The PDK used here is ASAP7 with modified .lib files: the timing, capacitance and power values were changed, while the .lef, .gds and wire RC files are unchanged. All results below are for the modified .lib, and differ from what the original PDK gives.

<file path="config.mk">
export PLATFORM = asap7
export DESIGN_NAME = reqack_tph_rr_arbiter
export DESIGN_NICKNAME = d
export VERILOG_FILES = /design/src/rtl/reqack_tph_pkg.sv /design/src/rtl/reqack_tph_cdc_sync.sv /design/src/rtl/reqack_tph_rr_arbiter.sv
export SDC_FILE = /design/constraint.sdc
export NUM_CORES = 1
export LEC_CHECK = 0
export ABC_AREA = 1
export BUFFER_PORTS_ARGS = -buffer_cell BUFx2_ASAP7_75t_R
export CORE_AREA = 0.8 0.8 4.9 5.1
export CORNER = WC
export CTS_CLUSTER_SIZE = 12
export DETAILED_ROUTE_END_ITERATION = 12
export DIE_AREA = 0 0 5.7 5.9
export PLACE_DENSITY = 0.69
export RECOVER_POWER = 50
export SLEW_MARGIN = 5
export SYNTH_ARGS = -nofsm -noshare
export SYNTH_HDL_FRONTEND = slang
export SYNTH_SLANG_ARGS = --single-unit
export TNS_END_PERCENT = 5
export WC_NLDM_LIB_FILES = /design/modified/asap7sc7p5t_AO_RVT_SS_nldm_211120.lib /design/modified/asap7sc7p5t_INVBUF_RVT_SS_nldm_220122.lib /design/modified/asap7sc7p5t_OA_RVT_SS_nldm_211120.lib /design/modified/asap7sc7p5t_SIMPLE_RVT_SS_nldm_211120.lib /design/modified/asap7sc7p5t_SEQ_RVT_SS_nldm_220123.lib
</file>
<file path="constraint.sdc">
# times in ps, capacitances in fF
create_clock -name clk -period 200 [get_ports clk]
set_input_delay 30 -clock clk [delete_from_list [all_inputs] [get_ports clk]]
set_output_delay 30 -clock clk [all_outputs]
set_load 0.5 [all_outputs]
</file>
<file path="src/rtl/reqack_tph_pkg.sv">
// Shared types and helpers for the two-phase req/ack round-robin arbiter.
package reqack_tph_pkg;

  // Arbiter control states: IDLE while the downstream channel is free,
  // BUSY while a forwarded transfer waits for its downstream acknowledge.
  typedef enum logic {
    IDLE = 1'b0,
    BUSY = 1'b1
  } arb_state_t;

  // Widest requester vector rr_pick can search; callers zero-extend into it.
  localparam int unsigned RR_MAX_NREQ = 64;

  // Index width for n requesters, never narrower than one bit.
  function automatic int unsigned clog2_min1(input int unsigned n);
    int unsigned r;
    r = $clog2(n);
    if (r < 1) r = 1;
    return r;
  endfunction

  // Round-robin search: first pending index among ptr+1, ptr+2, ... mod nreq.
  // Returns the valid flag; the chosen index comes back through idx.
  // ptr must be below nreq, so ptr+k never needs more than one wrap.
  function automatic logic rr_pick(input  logic [RR_MAX_NREQ-1:0] pending,
                                   input  int unsigned            ptr,
                                   input  int unsigned            nreq,
                                   output int unsigned            idx);
    logic        found;
    int unsigned cand;
    found = 1'b0;
    idx   = 0;
    for (int unsigned k = 1; k <= RR_MAX_NREQ; k++) begin
      cand = ptr + k;
      if (cand >= nreq) cand = cand - nreq;
      if (!found && (k <= nreq) &&
          (|(pending & (RR_MAX_NREQ'(1) << cand)))) begin
        found = 1'b1;
        idx   = cand;
      end
    end
    return found;
  endfunction

endpackage

</file>
<file path="src/rtl/reqack_tph_cdc_sync.sv">
// Two-flop synchronizer for a vector of level (two-phase) signals.
// Each bit is synchronized independently; safe because two-phase
// handshake lines change at most one bit per transfer per channel.
module reqack_tph_cdc_sync #(
  parameter int unsigned WIDTH = 1
) (
  input  logic             clk,
  input  logic             rst_n,
  input  logic [WIDTH-1:0] d,
  output logic [WIDTH-1:0] q
);

  logic [WIDTH-1:0] meta;

  // Two-stage shift, cleared to 0 on reset.
  always_ff @(posedge clk or negedge rst_n) begin
    if (!rst_n) begin
      meta <= '0;
      q    <= '0;
    end else begin
      meta <= d;
      q    <= meta;
    end
  end

endmodule

</file>
<file path="src/rtl/reqack_tph_rr_arbiter.sv">
// Round-robin arbiter: NREQ upstream two-phase channels share one
// downstream two-phase channel. One transfer in flight at a time; the
// upstream ack is returned only after the downstream ack (end-to-end).
// NREQ must lie in 2..RR_MAX_NREQ.
module reqack_tph_rr_arbiter
  import reqack_tph_pkg::*;
#(
  parameter  int unsigned NREQ            = 2,
  parameter  int unsigned DWIDTH          = 1,
  parameter  bit          INCLUDE_CDC_PRV = 1'b0,
  parameter  bit          INCLUDE_CDC_NXT = 1'b0,
  localparam int unsigned IDW             = clog2_min1(NREQ)
) (
  input  logic                        clk,
  input  logic                        rst_n,
  input  logic [NREQ-1:0]             req,
  output logic [NREQ-1:0]             ack,
  input  logic [NREQ-1:0][DWIDTH-1:0] i_dat,
  output logic                        req_nxt,
  input  logic                        ack_nxt,
  output logic [DWIDTH-1:0]           o_dat,
  output logic [IDW-1:0]              o_id
);

  logic [NREQ-1:0] req_i;
  logic            ack_nxt_i;

  // Optional synchronizers on the asynchronous handshake inputs.
  if (INCLUDE_CDC_PRV) begin : g_cdc_prv
    reqack_tph_cdc_sync #(.WIDTH(NREQ)) u_sync_req (
      .clk   (clk),
      .rst_n (rst_n),
      .d     (req),
      .q     (req_i)
    );
  end else begin : g_no_cdc_prv
    assign req_i = req;
  end

  if (INCLUDE_CDC_NXT) begin : g_cdc_nxt
    reqack_tph_cdc_sync #(.WIDTH(1)) u_sync_ack_nxt (
      .clk   (clk),
      .rst_n (rst_n),
      .d     (ack_nxt),
      .q     (ack_nxt_i)
    );
  end else begin : g_no_cdc_nxt
    assign ack_nxt_i = ack_nxt;
  end

  arb_state_t                 state_q, state_d;
  logic [IDW-1:0]             ptr_q, ptr_d;
  logic [IDW-1:0]             gidx_q, gidx_d;
  logic [NREQ-1:0]            ack_d;
  logic                       req_nxt_d;
  logic [IDW-1:0]             o_id_d;
  logic                       grant;

  logic [NREQ-1:0]            pending;
  logic                       ds_done;
  logic [RR_MAX_NREQ-1:0]     pend_ext;
  logic                       pick_valid;
  int unsigned                pick_idx;
  logic [NREQ-1:0]            gidx_onehot;

  // Pending / downstream-done detection and the round-robin pick.
  always_comb begin
    pending  = req_i ^ ack;
    ds_done  = (req_nxt == ack_nxt_i);
    pend_ext = '0;
    pend_ext[NREQ-1:0] = pending;
    pick_idx   = 0;
    pick_valid = rr_pick(pend_ext, 32'(ptr_q), NREQ, pick_idx);
    gidx_onehot = '0;
    gidx_onehot[gidx_q] = 1'b1;
  end

  // Next-state and output logic; everything holds unless a grant or a
  // completion happens on this edge.
  always_comb begin
    state_d   = state_q;
    ptr_d     = ptr_q;
    gidx_d    = gidx_q;
    ack_d     = ack;
    req_nxt_d = req_nxt;
    o_id_d    = o_id;
    grant     = 1'b0;
    case (state_q)
      IDLE: begin
        if (pick_valid) begin
          grant     = 1'b1;
          req_nxt_d = ~req_nxt;
          gidx_d    = IDW'(pick_idx);
          o_id_d    = IDW'(pick_idx);
          state_d   = BUSY;
        end
      end
      BUSY: begin
        // Completion returns to IDLE, so the next grant is one edge later.
        if (ds_done) begin
          ack_d   = ack ^ gidx_onehot;
          ptr_d   = gidx_q;
          state_d = IDLE;
        end
      end
      default: state_d = IDLE;
    endcase
  end

  // Control and handshake registers; ptr starts at NREQ-1 so index 0 wins first.
  always_ff @(posedge clk or negedge rst_n) begin
    if (!rst_n) begin
      state_q <= IDLE;
      ptr_q   <= IDW'(NREQ - 1);
      gidx_q  <= '0;
      ack     <= '0;
      req_nxt <= 1'b0;
      o_id    <= '0;
    end else begin
      state_q <= state_d;
      ptr_q   <= ptr_d;
      gidx_q  <= gidx_d;
      ack     <= ack_d;
      req_nxt <= req_nxt_d;
      o_id    <= o_id_d;
    end
  end

  // Data register: loaded only on a grant edge, no reset.
  always_ff @(posedge clk) begin
    if (grant) o_dat <= i_dat[gidx_d];
  end

endmodule

</file>
<file path="asap7_excerpts/config.mk">
# Excerpt of asap7/config.mk
# The design's config.mk overrides what is set with ?=.
export DONT_USE_CELLS          = *x1p*_ASAP7* *xp*_ASAP7*
export DONT_USE_CELLS          += SDF* ICG*
export MIN_ROUTING_LAYER       ?= M2
export MIN_CLK_ROUTING_LAYER   ?= M4
export MAX_ROUTING_LAYER       ?= M7
</file>
<file path="asap7_excerpts/tech.lef">
# Excerpt of asap7/lef/asap7_tech_1x_201209.lef
LAYER M2
  TYPE ROUTING ;
  DIRECTION HORIZONTAL ;
  WIDTH 0.018 ;
  PITCH 0.045 0.036 ;
END M2
LAYER M3
  TYPE ROUTING ;
  DIRECTION VERTICAL ;
  PITCH 0.036 ;
  WIDTH 0.018 ;
END M3
LAYER M4
  TYPE ROUTING ;
  DIRECTION HORIZONTAL ;
  PITCH 0.048 ;
  WIDTH 0.024 ;
END M4
LAYER M5
  TYPE ROUTING ;
  DIRECTION VERTICAL ;
  PITCH 0.048 ;
  WIDTH 0.024 ;
END M5
LAYER M6
  TYPE ROUTING ;
  DIRECTION HORIZONTAL ;
  PITCH 0.064 ;
  WIDTH 0.032 ;
END M6
LAYER M7
  TYPE ROUTING ;
  DIRECTION VERTICAL ;
  PITCH 0.064 ;
  WIDTH 0.032 ;
  TYPE ROUTING ;
  DIRECTION VERTICAL ;
END M7
# Excerpt of asap7/lef/asap7sc7p5t_28_R_1x_220121a.lef
SITE asap7sc7p5t
  CLASS CORE ;
  SIZE 0.054 BY 0.270 ;
END asap7sc7p5t
</file>
<file path="asap7_excerpts/setRC.tcl">
# Excerpt of asap7/setRC.tcl
# Resistance in kohm and capacitance in fF, per um of wire. Final timing uses extracted values instead.
set_layer_rc -layer M2 -resistance 4.62311E-02 -capacitance 1.84542E-01
set_layer_rc -layer M3 -resistance 3.63251E-02 -capacitance 1.53955E-01
set_layer_rc -layer M4 -resistance 2.03083E-02 -capacitance 1.89434E-01
set_layer_rc -layer M5 -resistance 1.93005E-02 -capacitance 1.71593E-01
set_layer_rc -layer M6 -resistance 1.18619E-02 -capacitance 1.76146E-01
set_layer_rc -layer M7 -resistance 1.25311E-02 -capacitance 1.47030E-01
set_wire_rc -signal -resistance 3.23151E-02 -capacitance 1.73323E-01
set_wire_rc -clock -resistance 5.13971E-02 -capacitance 1.44549E-01
</file>
<file path="asap7_excerpts/modified/cells.lib">
/* Modified .lib (not the original ASAP7 values) */
/* Excerpt of the modified library that the flow read. Cells: for some kinds of gate, the type with
   the most total area after synthesis of run 1. It also covers part of the worst setup path after
   synthesis of run 1. Delay tables are given for some arcs of that path, cut to the rows and
   columns near its slews and loads. Where several tables fit an arc's edges, the slowest sets its
   delay; tables that set no delay on this path are left out. Further tables are examples, with
   their first few index points only. All files have the units and conditions of the first.
   Everything else is left out. */
/* /design/modified/asap7sc7p5t_AO_RVT_SS_nldm_211120.lib (modified) */
library (asap7sc7p5t_AO_RVT_SS_nldm_211120) {
  delay_model : table_lookup;
  capacitive_load_unit (1,ff);
  leakage_power_unit : "1pW";
  time_unit : "1ps";
  voltage_unit : "1V";
  input_threshold_pct_fall : 50;
  input_threshold_pct_rise : 50;
  nom_voltage : 0.63;
  output_threshold_pct_fall : 50;
  output_threshold_pct_rise : 50;
  slew_lower_threshold_pct_fall : 10;
  slew_lower_threshold_pct_rise : 10;
  slew_upper_threshold_pct_fall : 90;
  slew_upper_threshold_pct_rise : 90;
  lu_table_template (delay_template_7x7_x1) {
    variable_1 : input_net_transition;
    variable_2 : total_output_net_capacitance;
  }
  cell (AOI21x1_ASAP7_75t_R) {
    area : 0.11664;
    leakage_power () {
      value : 2749.33;
    }
    pin (Y) {
      direction : output;
      function : "(!A1 * !B) + (!A2 * !B)";
      timing () {
        related_pin : "A1";
        timing_sense : negative_unate;
        timing_type : combinational;
        cell_rise (delay_template_7x7_x1) {
          index_1 ("5, 10");
          index_2 ("0.36, 0.72, 1.44");
          values ( \
            "10.5992, 12.7624, 16.9275", \
            "11.6454, 13.8244, 18.0498" \
          );
        }
      }
    }
    pin (A1) {
      direction : input;
      capacitance : 1.03974;
    }
    pin (A2) {
      direction : input;
      capacitance : 0.894206;
    }
    pin (B) {
      direction : input;
      capacitance : 1.07701;
    }
  }
}
/* /design/modified/asap7sc7p5t_INVBUF_RVT_SS_nldm_220122.lib (modified) */
library (asap7sc7p5t_INVBUF_RVT_SS_nldm_211120) {
  lu_table_template (delay_template_7x7_x1) {
    variable_1 : input_net_transition;
    variable_2 : total_output_net_capacitance;
  }
  power_lut_template (power_template_7x7_x1) {
    variable_1 : input_transition_time;
    variable_2 : total_output_net_capacitance;
  }
  cell (INVx1_ASAP7_75t_R) {
    area : 0.04374;
    leakage_power () {
      value : 792.017;
    }
    pin (Y) {
      direction : output;
      function : "!A";
      timing () {
        related_pin : "A";
        timing_sense : negative_unate;
        timing_type : combinational;
        cell_rise (delay_template_7x7_x1) {
          index_1 ("5, 10");
          index_2 ("0.72, 1.44");
          values ( \
            "5.56418, 8.18905", \
            "6.55508, 9.19806" \
          );
        }
      }
      internal_power () {
        related_pin : "A";
        rise_power (power_template_7x7_x1) {
          index_1 ("5, 10, 20");
          index_2 ("0.72, 1.44");
          values ( \
            "0.084373, 0.0856755", \
            "0.0819611, 0.0838176", \
            "0.0791974, 0.080481" \
          );
        }
      }
    }
    pin (A) {
      direction : input;
      capacitance : 0.654006;
    }
  }
}
/* /design/modified/asap7sc7p5t_OA_RVT_SS_nldm_211120.lib (modified) */
library (asap7sc7p5t_OA_RVT_SS_nldm_211120) {
  lu_table_template (delay_template_7x7_x1) {
    variable_1 : input_net_transition;
    variable_2 : total_output_net_capacitance;
  }
  cell (OAI21x1_ASAP7_75t_R) {
    area : 0.11664;
    leakage_power () {
      value : 3283.84;
    }
    pin (Y) {
      direction : output;
      function : "(!A1 * !A2) + (!B)";
      timing () {
        related_pin : "A1";
        timing_sense : negative_unate;
        timing_type : combinational;
        cell_rise (delay_template_7x7_x1) {
          index_1 ("5, 10");
          index_2 ("0.72, 1.44, 2.88");
          values ( \
            "11.9386, 15.6328, 22.9077", \
            "13.0531, 16.7298, 24.057" \
          );
        }
      }
    }
    pin (A1) {
      direction : input;
      capacitance : 1.03852;
    }
    pin (A2) {
      direction : input;
      capacitance : 0.883111;
    }
    pin (B) {
      direction : input;
      capacitance : 1.17924;
    }
  }
}
/* /design/modified/asap7sc7p5t_SIMPLE_RVT_SS_nldm_211120.lib (modified) */
library (asap7sc7p5t_SIMPLE_RVT_SS_nldm_211120) {
  lu_table_template (delay_template_7x7_x1) {
    variable_1 : input_net_transition;
    variable_2 : total_output_net_capacitance;
  }
  power_lut_template (power_template_7x7_x1) {
    variable_1 : input_transition_time;
    variable_2 : total_output_net_capacitance;
  }
  cell (NAND2x1_ASAP7_75t_R) {
    area : 0.08748;
    leakage_power () {
      value : 1999;
    }
    pin (Y) {
      direction : output;
      function : "(!A) + (!B)";
      timing () {
        related_pin : "A";
        timing_sense : negative_unate;
        timing_type : combinational;
        cell_rise (delay_template_7x7_x1) {
          index_1 ("5, 10, 20, 40, 80, 160");
          index_2 ("1.44, 2.88");
          values ( \
            "10.538, 15.5051", \
            "11.4386, 16.4263", \
            "13.314, 18.3019", \
            "17.2477, 22.3222", \
            "23.3305, 29.8513", \
            "31.7477, 40.6145" \
          );
        }
        cell_fall (delay_template_7x7_x1) {
          index_1 ("10, 20, 40");
          index_2 ("0.72, 1.44");
          values ( \
            "6.37707, 8.08706", \
            "7.78183, 9.59634", \
            "9.71294, 11.8876" \
          );
        }
      }
      internal_power () {
        related_pin : "B";
        rise_power (power_template_7x7_x1) {
          index_1 ("5, 10");
          index_2 ("0.72, 1.44");
          values ( \
            "0.167221, 0.172451", \
            "0.160353, 0.166902" \
          );
        }
      }
    }
    pin (A) {
      direction : input;
      capacitance : 0.878654;
    }
    pin (B) {
      direction : input;
      capacitance : 0.878222;
    }
  }
  cell (NAND2x2_ASAP7_75t_R) {
    area : 0.1458;
    pin (Y) {
      direction : output;
      function : "(!A) + (!B)";
      timing () {
        related_pin : "B";
        timing_sense : negative_unate;
        timing_type : combinational;
        cell_fall (delay_template_7x7_x1) {
          index_1 ("10, 20, 40");
          index_2 ("2.88, 5.76, 11.52");
          values ( \
            "7.53559, 10.9276, 17.6454", \
            "9.27431, 12.6677, 19.3559", \
            "12.1166, 16.2941, 23.1237" \
          );
        }
      }
    }
    pin (A) {
      direction : input;
      capacitance : 1.70166;
    }
    pin (B) {
      direction : input;
      capacitance : 1.8154;
    }
  }
  cell (TIEHIx1_ASAP7_75t_R) {
    area : 0.04374;
    leakage_power () {
      value : 2.44889;
    }
    pin (H) {
      direction : output;
      function : "1";
    }
  }
  cell (XOR2x1_ASAP7_75t_R) {
    area : 0.17496;
    leakage_power () {
      value : 6586.05;
    }
    pin (Y) {
      direction : output;
      function : "(A * !B) + (!A * B)";
    }
    pin (A) {
      direction : input;
      capacitance : 1.09791;
    }
    pin (B) {
      direction : input;
      capacitance : 1.10391;
    }
  }
  cell (XOR2x2_ASAP7_75t_R) {
    area : 0.16038;
    pin (Y) {
      direction : output;
      function : "(A * !B) + (!A * B)";
      timing () {
        related_pin : "A";
        timing_sense : negative_unate;
        timing_type : combinational;
        when : "B";
        cell_rise (delay_template_7x7_x1) {
          index_1 ("10, 20");
          index_2 ("1.44, 2.88");
          values ( \
            "45.7443, 51.2686", \
            "48.8363, 54.411" \
          );
        }
      }
    }
    pin (A) {
      direction : input;
      capacitance : 0.660859;
    }
    pin (B) {
      direction : input;
      capacitance : 0.702902;
    }
  }
}
/* /design/modified/asap7sc7p5t_SEQ_RVT_SS_nldm_220123.lib (modified) */
library (asap7sc7p5t_SEQ_RVT_SS_nldm_220123) {
  lu_table_template (delay_template_7x7) {
    variable_1 : input_net_transition;
    variable_2 : total_output_net_capacitance;
  }
  power_lut_template (passive_power_template_7x1) {
    variable_1 : input_transition_time;
  }
  cell (DFFASRHQNx1_ASAP7_75t_R) {
    area : 0.37908;
    leakage_power () {
      value : 7408.12;
    }
    pin (QN) {
      direction : output;
      function : "IQN";
      timing () {
        related_pin : "CLK";
        timing_sense : non_unate;
        timing_type : rising_edge;
        cell_fall (delay_template_7x7) {
          index_1 ("5, 10");
          index_2 ("2.88, 5.76");
          values ( \
            "84.1541, 100.8", \
            "85.6575, 102.292" \
          );
        }
      }
    }
    pin (CLK) {
      direction : input;
      capacitance : 0.455681;
      internal_power () {
        when : "(!D * !RESETN * !SETN * !QN)";
        rise_power (passive_power_template_7x1) {
          index_1 ("5, 10");
          values ( \
            "0.140097, 0.139059" \
          );
        }
      }
    }
    pin (D) {
      direction : input;
      capacitance : 0.554202;
    }
    pin (RESETN) {
      direction : input;
      capacitance : 0.739226;
    }
    pin (SETN) {
      direction : input;
      capacitance : 1.07773;
    }
    ff (IQN,IQNN) {
      clear : "!SETN";
      clocked_on : "CLK";
      next_state : "!D";
      preset : "!RESETN";
    }
  }
}
</file>
Results with the modified .lib:
== Cells and area after synthesis of run 1, for the excerpt's cell types ==
Cells by type
  DFFASRHQNx1: number 7, area 2.654 um2
  NAND2x1: number 13, area 1.137 um2
  NAND2x2: number 5, area 0.729 um2
  INVx1: number 12, area 0.525 um2
  XOR2x1: number 3, area 0.525 um2
  XOR2x2: number 1, area 0.160 um2
  AOI21x1: number 1, area 0.117 um2
  OAI21x1: number 1, area 0.117 um2
  TIEHIx1: number 1, area 0.044 um2
  types not in the excerpt (7): number 8, area 1.021 um2
  total: number 52, area 7.028 um2

== Worst setup path after synthesis of run 1, arc by arc ==
No wires, ideal clock.
Start of the path
  path kind: reg2reg
  clock arrival at the launching flip-flop: 0.0 ps
Arcs
  DFFASRHQNx1: arc CLK->QN, edges rise->fall, input slew 0.0 ps, load capacitance 3.77 fF, cell delay 87.8 ps
  NAND2x1: arc A->Y, edges fall->rise, input slew 55.4 ps, load capacitance 2.02 fF, cell delay 21.9 ps
  NAND2x1: arc A->Y, edges rise->fall, input slew 25.6 ps, load capacitance 0.85 fF, cell delay 8.7 ps
  NAND2x1: arc A->Y, edges fall->rise, input slew 7.7 ps, load capacitance 2.36 fF, cell delay 14.2 ps
  NAND2x2: arc B->Y, edges rise->fall, input slew 23.3 ps, load capacitance 4.03 fF, cell delay 11.1 ps
  XOR2x2: arc A->Y, edges fall->rise, input slew 15.7 ps, load capacitance 0.55 fF, cell delay 44.1 ps
At the end point
  arrival time: 187.8 ps
  required time: 172.4 ps
  path slack: -15.4 ps

Results with the modified .lib:
==> run metrics, run 1 <==
CTS H-tree lvls=1; WL M2=between 30 and 40 µm; DR WL M4=roughly 5 µm; CTS tree=done; Worst EP required=approximately 220 ps; failing checks=negative setup slack; synthesized instance count=52; clock share of power=between 10% and 20%; Net Switching=roughly 110 µW; WS Path Type=reg -> reg; setup repair after global routing missed its margin=yes; antenna-violating nets left=0; final setup margin=-15.1 ps; Via-to-Cell Ratio=approximately 4.1; CP Launch Type=flop; yosys warns=1; DIE WIDTH=between 5 and 6 µm; 1st-iter DRT viols=13; Reg clk slew, reported paths=between 20 and 25 ps; Final Cell Area=a little over 10 µm²; fill count=approximately 120; PwrDens=24900 nW/µm²; placed cell area=9.62 µm²; worst slew pin tran=roughly 66 ps; Final setup violation count=9; Critical Path Sink Type=flop; Net Sw Frac=42.0%; Starting Density=a little over two fifths; largest net degree at the start of global routing=8; post-synth top area share=a little under two fifths; Die ar.=33.6 µm²; CTS Buf Count=3; hold crit path type=in -> async; num rows=15; status=complete, but fails checks; drt first pass iters=2; total track usage=under 10%; root buffer cell=BUFx2; Max clock buf depth=2; Max Cap Viol=0; # clock sinks=8; Relative slew margins=around four fifths; DR DRC count=0; Setup WS pre-CTS=-13.7 ps; critical path peak fanout=5; Sequential cell area=2.95 µm²; Worst R2R Start=ack[1]$_DFFE_PN0P_; worst hold margin=roughly 1.0 ps; Gate power share=64.9%; Port Buf Inserts=11; register area share after synthesis=a little over two fifths; sequential share of power=23.8%; DP HPWL=84.3 µm; Leak=approximately 0.17 µW; Internal=around 150 µW; M2 usage=between 8 and 9%; cell area after synthesis=around 7 µm²; grt ovf=0; Critical Path AT=approximately 230 ps; Post-Route WL=between 100 and 150 µm; core area=16.4 µm²; Tcrit/Tclk final=108%; top cells by area, synth=DFFASRHQNx1 (38%), NAND2x1 (16%), NAND2x2 (10%); Final #Nets=93; Ports=12; area occupied by multi-input gates=~3.3 µm²; Clock Latency Late Sink=between 40 and 50 ps; most common cell after layout, fill and taps aside=BUFx2; leading area contributor after synthesis=DFFASRHQNx1; clock period minus worst slack=about 220 ps; Slew Limit Fails=0; first-pass GRT wire length=184 µm; Area Overhead vs Synth=46.5%; Fmax=approximately 4.6 GHz; M3 wire len=between 50 and 60 µm; height of the chip=between 5 and 6 µm; syn_area_per_cell=about 0.14 µm²; Setup Skew=a little under 4 ps; synth unique cells=16; crit path launch=ack[1]$_DFFE_PN0P_; # diodes=0; Worst VDD drop=a little under 6000 µV; routability cong.=between 0.4 and 0.5; commonest non-fill, non-tap cells in the layout=BUFx2 (24), NAND2x1 (13), INVx1 (12), DFFASRHQNx1 (7), TIEHIx1 (7); Fin. Hold Viols=0; DR WL/cell=0.887 µm; M4 Use GR=1.60%; busiest grt layer=M2; Synth Register Bits=8; share of layout cells above drive strength 1=a little over two fifths; via count=around 470; vias in the first global route=a little under 500; M3 usage=about 8.5%
layer usage:
metal	part of all wire (%)	vias to the layer above
M1	-	201
M2	37	230
M3	52	26
M4	4.9	9
M5	3.9	0
M6	0	0
M7	0	-
Yosys cell counts:
cell         number
AO21x1            1
AOI21x1           1
DFFASRHQNx1       7
DFFHQNx1          1
INVx1            12
INVx2             1
INVx3             1
INVx4             1
NAND2x1          13
NAND2x2           5
NAND3x1           2
OA21x2            1
OAI21x1           1
TIEHIx1           1
XOR2x1            3
XOR2x2            1
power groups by stage:
stage / Combinational (µW) / Clock, µW / Sequential, µW
after floorplan: 107 / 0 / 64.3
after global placement: 153 / 0 / 61.2
after detailed placement: 154 / 0 / 62.0
after CTS: 166 / 29.4 / 61.5
after global routing: 177 / 31.3 / 62.9
final: 166 / 28.7 / 61.1
repair_timing:
item	in CTS	in global routing
setup endpoints to repair	8	9
resized for setup	4	0
hold endpoints to repair	7	0
setup buffers	1	1
pin swaps	0	4
hold buffers	1	0
per-stage QoR:
step                std cells  setup TNS, ps  total power [µW]  utilization (%)
finish                    115          -62.9               256             62.8
global route              115           -123               271             62.8
CTS                       114          -57.9               257             62.3
detailed placement        108          -39.4               216             58.7
global placement          108          -27.0               214             58.7
floorplan                  58          -36.7               172                -
cell type report:
class / instances / share of cell area, %
Multi-Input combinational cell: 28 / 32.0
Tap cell: 30 / 8.50
Inverter: 15 / 7.22
Tie cell: 7 / 2.97
Sequential cell: 8 / 28.6
Timing Repair Buffer: 23 / 17.8
Clock buffer: 4 / 2.83
worst max-delay path: stages, from the launching register on:
cell and delay [ps]:
DFFASRHQNx1 96, NAND2x1 18, NAND2x1 10, NAND2x1 14, NAND2x2 11, XOR2x2 44
sequential cells by signal, indices dropped and copies added, names as in the netlist:
| signal | count |
|---|---|
| o_id | 1 |
| req_nxt | 1 |
| ack | 2 |
| state_q | 1 |
| gidx_q | 1 |
| o_dat | 1 |
| ptr_q | 1 |
logic make-up (layout without fill, tap and decap cells):
logic type,after synthesis,after routing,share of synthesized area (%)
AND/OR/NAND/NOR,20,20,31.1
AO/OA/AOI/OAI,4,4,6.02
buffers and inverters,15,42,10.6
flip-flops,8,8,41.9
XOR/XNOR,4,4,9.75
other,1,7,0.622
final timing paths:
| check | endpoint | slack (ps) | depth (start not counted) |
|---|---|---|---|
| max | req_nxt$_DFFE_PN0P_ | -15 | 5 |
| min | ptr_q$_DFFE_PN1P_ | 1 | 2 |
| max reg2reg | req_nxt$_DFFE_PN0P_ | -15 | 5 |
| min reg2reg | ptr_q$_DFFE_PN1P_ | 65 | 1 |
| max in group asynchronous | ptr_q$_DFFE_PN1P_ | 171 | 2 |
| min in group clk | o_dat$_DFFE_PP_ | 15 | 5 |
No activity file was read; power rests on OpenSTA's default activity.
==> run 2, diff against run 1 <==
Settings changed: CORE_AREA 0.8 0.8 4.9 5.1 to 1 1 5.1 5.3, DIE_AREA 0 0 5.7 5.9 to 0 0 6.1 6.3.
Results with the modified .lib:
==> run metrics, run 2 (same netlist as run 1, synthesis figures left out) <==
Fmax=approximately 4.6 GHz; Slew Limit Fails=0; Gate power share=approximately two thirds; 1st-iter DRT viols=1; DIE WIDTH=approximately 6 µm; clock share of power=roughly 11%; root buffer cell=BUFx2; largest net degree at the start of global routing=8; height of the chip=6.30 µm; PwrDens=between 20000 and 25000 nW/µm²; Critical Path Sink Type=flop; # diodes=0; Final setup violation count=6; r2r endpoint=req_nxt$_DFFE_PN0P_; WS Path Type=reg -> reg; vias in the first global route=481; Tcrit/Tclk final=110%; CP Launch Type=flop; Worst R2R Start=ack[1]$_DFFE_PN0P_; CTS Buf Count=3; Relative slew margins=between 70 and 80%; sequential share of power=around 24%; share of layout cells above drive strength 1=between 40% and 50%; final setup margin=-19.3 ps; Fin. Hold Viols=0; Port Buf Inserts=11; drt first pass iters=2; Max clock buf depth=2; num rows=15; Worst EP required=~210 ps; Internal=around 150 µW; Max Cap Viol=0; CTS H-tree lvls=1; r2r setup slk=-19 ps; Leak=approximately 0.16 µW; Placed Cells=108; Setup Skew=3.82 ps; Ports=12; DR WL/cell=0.885 µm; setup repair after global routing missed its margin=yes; total track usage=3.82%; Area Overhead vs Synth=44.6%; antenna-violating nets left=0; # clock sinks=8; first-pass GRT wire length=roughly 180 µm; CTS tree=done; placed cell area=9.62 µm²; Net Sw Frac=a little over two fifths; Final #Nets=just over 90; Reg clk slew, reported paths=around 20 ps; clock period minus worst slack=between 200 and 250 ps; core area=approximately 16 µm²; fin cells=113; routability cong.=around 0.46; hold crit path type=in -> async; worst slew pin tran=between 60 and 70 ps; Final Cell Area=between 10 and 15 µm²; Worst VDD drop=6410 µV; DR DRC count=0; grt ovf=0; max reg flops=2; Via-to-Cell Ratio=about 4.1; DP HPWL=just under 90 µm; critical path peak fanout=5; failing checks=negative setup slack; most common cell after layout, fill and taps aside=BUFx2; Post-Route WL=100 µm; Most flops, register=ack; status=complete, but fails checks; Starting Density=around 43%; reg2reg path depth=5; Die ar.=slightly below 40 µm²; Critical Path AT=between 200 and 250 ps; Net Switching=between 100 and 150 µW; via count=462; Clock Latency Late Sink=40 ps; commonest non-fill, non-tap cells in the layout=BUFx2 (21), NAND2x1 (13), INVx1 (12), DFFASRHQNx1 (7), TIEHIx1 (7)
==> run 2: changes by cell type in the layout (fill, tap and decap cells not counted), sizes merged <==
cell and delta:
BUF -2
==> run 2: worst max path at each step <==
stage                       startpoint                   to  slack [ps]  cells after the start
CTS                 ack[1]$_DFFE_PN0P_  req_nxt$_DFFE_PN0P_         -20                      5
global placement    ack[1]$_DFFE_PN0P_  req_nxt$_DFFE_PN0P_         -11                      5
detailed placement  ack[1]$_DFFE_PN0P_  req_nxt$_DFFE_PN0P_         -13                      5
global route        ack[1]$_DFFE_PN0P_  req_nxt$_DFFE_PN0P_         -24                      5
finish              ack[1]$_DFFE_PN0P_  req_nxt$_DFFE_PN0P_         -19                      5
floorplan           ack[1]$_DFFE_PN0P_  req_nxt$_DFFE_PN0P_         -13                      5
==> run 2: metal layers <==
| layer | wire length (µm) | track usage, % | up-vias |
|---|---|---|---|
| M3 | 47 | 7.32 | 19 |
| M4 | 9 | 1.83 | 10 |
| M1 | - | - | 196 |
| M5 | 7 | 3.05 | 0 |
| M7 | 0 | 0 | - |
| M2 | 36 | 6.65 | 237 |
| M6 | 0 | 0 | 0 |
==> run 2: what timing repair did <==
action                     4_1_cts  5_1_grt
setup buffers                    0        0
setup endpoints to repair        8        9
hold buffers                     1        0
resized for setup                4        1
hold endpoints to repair         7        0
==> run 2: area by class of cell <==
class	instances	area (µm²)
sequential	8	2.95
timing repair buffer	21	1.71
tie	7	0.306
fill	110	6.24
clock buffer	4	0.292
multi-input combinational	28	3.30
inverter	15	0.744
tap	30	0.875
==> run 2: power by group through the flow <==
stage	Clock, µW	Sequential, µW	Combinational (µW)
2_1_floorplan	0	64.3	107
3_3_place_gp	0	61.3	153
3_5_place_dp	0	61.8	155
4_1_cts	29.1	61.3	164
5_1_grt	30.3	62.5	171
6_report	28.1	61.1	163
==> run 2: metrics by stage <==
| step | setup TNS (ps) | power, µW | hold slack, ps | worst slack (ps) | utilization, % |
|---|---|---|---|---|---|
| floorplan | -36.7 | 172 | -4.70 | -12.9 | - |
| global placement | -27.2 | 214 | 29.7 | -11.2 | 58.7 |
| detailed placement | -35.3 | 216 | 30.2 | -13.4 | 58.7 |
| CTS | -53.9 | 255 | 0.866 | -20.1 | 61.9 |
| global route | -90.8 | 264 | 1.35 | -24.2 | 62.0 |
| finish | -49.4 | 252 | 1.61 | -19.3 | 62.0 |
==> run 2: worst max-delay path, stage by stage, from the launching register on <==
cell and delay [ps]:
DFFASRHQNx1 96, NAND2x1 16, NAND2x1 9, NAND2x1 15, NAND2x2 11, XOR2x2 44
==> run 3, diff against run 2 <==
Settings changed: MAX_ROUTING_LAYER set to M5.
Results with the modified .lib:
==> run metrics, run 3 (same netlist as run 1, synthesis figures left out) <==
total track usage=around 5%; fill count=between 100 and 150; Leak=~0.16 µW; grt ovf=0; Post-Route WL=between 100 and 150 µm; CTS Buf Count=3; Starting Density=between 40% and 50%; setup repair after global routing missed its margin=yes; drt first pass iters=1; Final Cell Area=around 10 µm²; Net Sw Frac=between 40% and 50%; Ports=12; Via-to-Cell Ratio=a little under 4; Most flops, register=ack; Max clock buf depth=2; critical path's top delay family=flip-flops; # diodes=0; status=complete, but fails checks; WS Path Type=reg -> reg; crit-path most repeated cell=NAND2x1; placed cell area=9.62 µm²; num rows=15; critical path peak fanout=5; Setup Skew=roughly 3.5 ps; Max Cap Viol=0; antenna-violating nets left=0; Net Switching=roughly 110 µW; Internal=between 100 and 150 µW; CTS H-tree lvls=1; failing checks=negative setup slack; Critical Path AT=between 200 and 250 ps; Post-CTS Setup Inserts=0; Final setup violation count=7; commonest non-fill, non-tap cells in the layout=BUFx2 (21), NAND2x1 (13), INVx1 (12), DFFASRHQNx1 (7), TIEHIx1 (7); Port Buf Inserts=11; via count=between 400 and 500; DR DRC count=0; height of the chip=6.30 µm; Tcrit/Tclk final=110%; 1st-iter DRT viols=0; Critical Path Sink Type=flop; routability cong.=about 0.47; hold crit path type=in -> async; area occupied by multi-input gates=between 3 and 4 µm²; Gate power share=between 60% and 70%; CTS tree=done; largest net degree at the start of global routing=8; share of layout cells above drive strength 1=42.2%; DIE WIDTH=6.10 µm; Sum Neg Setup Slack=-50.2 ps; PwrDens=approximately 25000 nW/µm²; Fmax=about 4.6 GHz; # clock sinks=8; Die ar.=approximately 38 µm²; max reg flops=2; clock period minus worst slack=~220 ps; crit path max-delay cell type=DFFASRHQNx1; final setup margin=-19.6 ps; Sequential cell area=~2.9 µm²; most common cell after layout, fill and taps aside=BUFx2; worst slew pin tran=a little under 70 ps; clock share of power=between 10% and 20%; root buffer cell=BUFx2; DR WL/cell=between 0.8 and 0.9 µm; Final #Nets=91; CP Launch Type=flop; Fin. Hold Viols=0; Worst VDD drop=between 6000 and 7000 µV; Relative slew margins=roughly four fifths; sequential share of power=between 20 and 25%; first-pass GRT wire length=roughly 180 µm; vias in the first global route=about 470; DP HPWL=85.3 µm; Clock Latency Late Sink=40 ps; Reg clk slew, reported paths=20 ps; Buf/Inv on CP=0; worst hold margin=1.76 ps; Worst EP required=about 210 ps; Slew Limit Fails=0; crit-path cells=NAND2x1 -> NAND2x1 -> NAND2x1 -> NAND2x2 -> XOR2x2; core area=16.4 µm²; CP max stage delay=slightly below 100 ps; Area Overhead vs Synth=44.6%
-- run 3: cell counts in the layout (fill, tap and decap cells not counted) --
No cell type changed its count.
-- run 3: cell type report --
type	count	area share, %
multi-input combinational	28	32.4
sequential	8	29.0
timing repair buffer	21	16.8
tap	30	8.61
inverter	15	7.32
tie	7	3.01
clock buffer	4	2.87
-- run 3: metal layers --
layer / vias to the layer above / GRT usage (%) / wire length [µm] / part of all wire [%]
M3: 19 / 7.16 / 48 / 48
M7: - / - / 0 / 0
M4: 10 / 1.72 / 8 / 7.9
M6: 0 / - / 0 / 0
M5: 0 / 2.83 / 5 / 5.0
M2: 221 / 7.37 / 38 / 38
M1: 195 / - / - / -
-- run 3: path summary, 6_finish.rpt --
check | from | to | slack (ps) | cells after the start
max | ack[1]$_DFFE_PN0P_ | req_nxt$_DFFE_PN0P_ | -20 | 5
min | rst_n | ptr_q$_DFFE_PN1P_ | 2 | 2
max reg2reg | ack[1]$_DFFE_PN0P_ | req_nxt$_DFFE_PN0P_ | -20 | 5
min reg2reg | o_dat$_DFFE_PP_ | o_dat$_DFFE_PP_ | 65 | 3
max in group asynchronous | rst_n | ptr_q$_DFFE_PN1P_ | 170 | 2
min in group clk | i_dat[1] | o_dat$_DFFE_PP_ | 15 | 5
-- run 3: per-stage QoR --
| step | setup WS (ps) | cells | utilization (%) | power (µW) |
|---|---|---|---|---|
| 6_report | -19.6 | 113 | 62.0 | 252 |
| 5_1_grt | -24.9 | 113 | 62.0 | 265 |
| 4_1_cts | -20.5 | 113 | 61.9 | 255 |
| 3_5_place_dp | -14.0 | 108 | 58.7 | 216 |
| 3_3_place_gp | -11.2 | 108 | 58.7 | 214 |
| 2_1_floorplan | -12.9 | 58 | - | 172 |
-- run 3: worst reg2reg max path, delay by kind of cell, from the launching register on --
family	cells	stage delay, ps
simple gates	4	52
xor+xnor	1	44
flops	1	96
-- run 3: timing repair --
item / in CTS / in global routing
hold endpoints to repair: 7 / 0
pin swaps: 1 / 0
hold buffers: 1 / 0
gates resized for setup: 4 / 1
endpoints found under the setup margin: 8 / 9
-- run 3: power groups by stage --
stage                     sequential (µW)  clock, µW  combinational (µW)
after global placement               61.3          0                 153
after global routing                 62.7       31.1                 171
after CTS                            61.5       29.2                 164
final                                61.2       28.4                 163
after detailed placement             61.9          0                 154
after floorplan                      64.3          0                 107
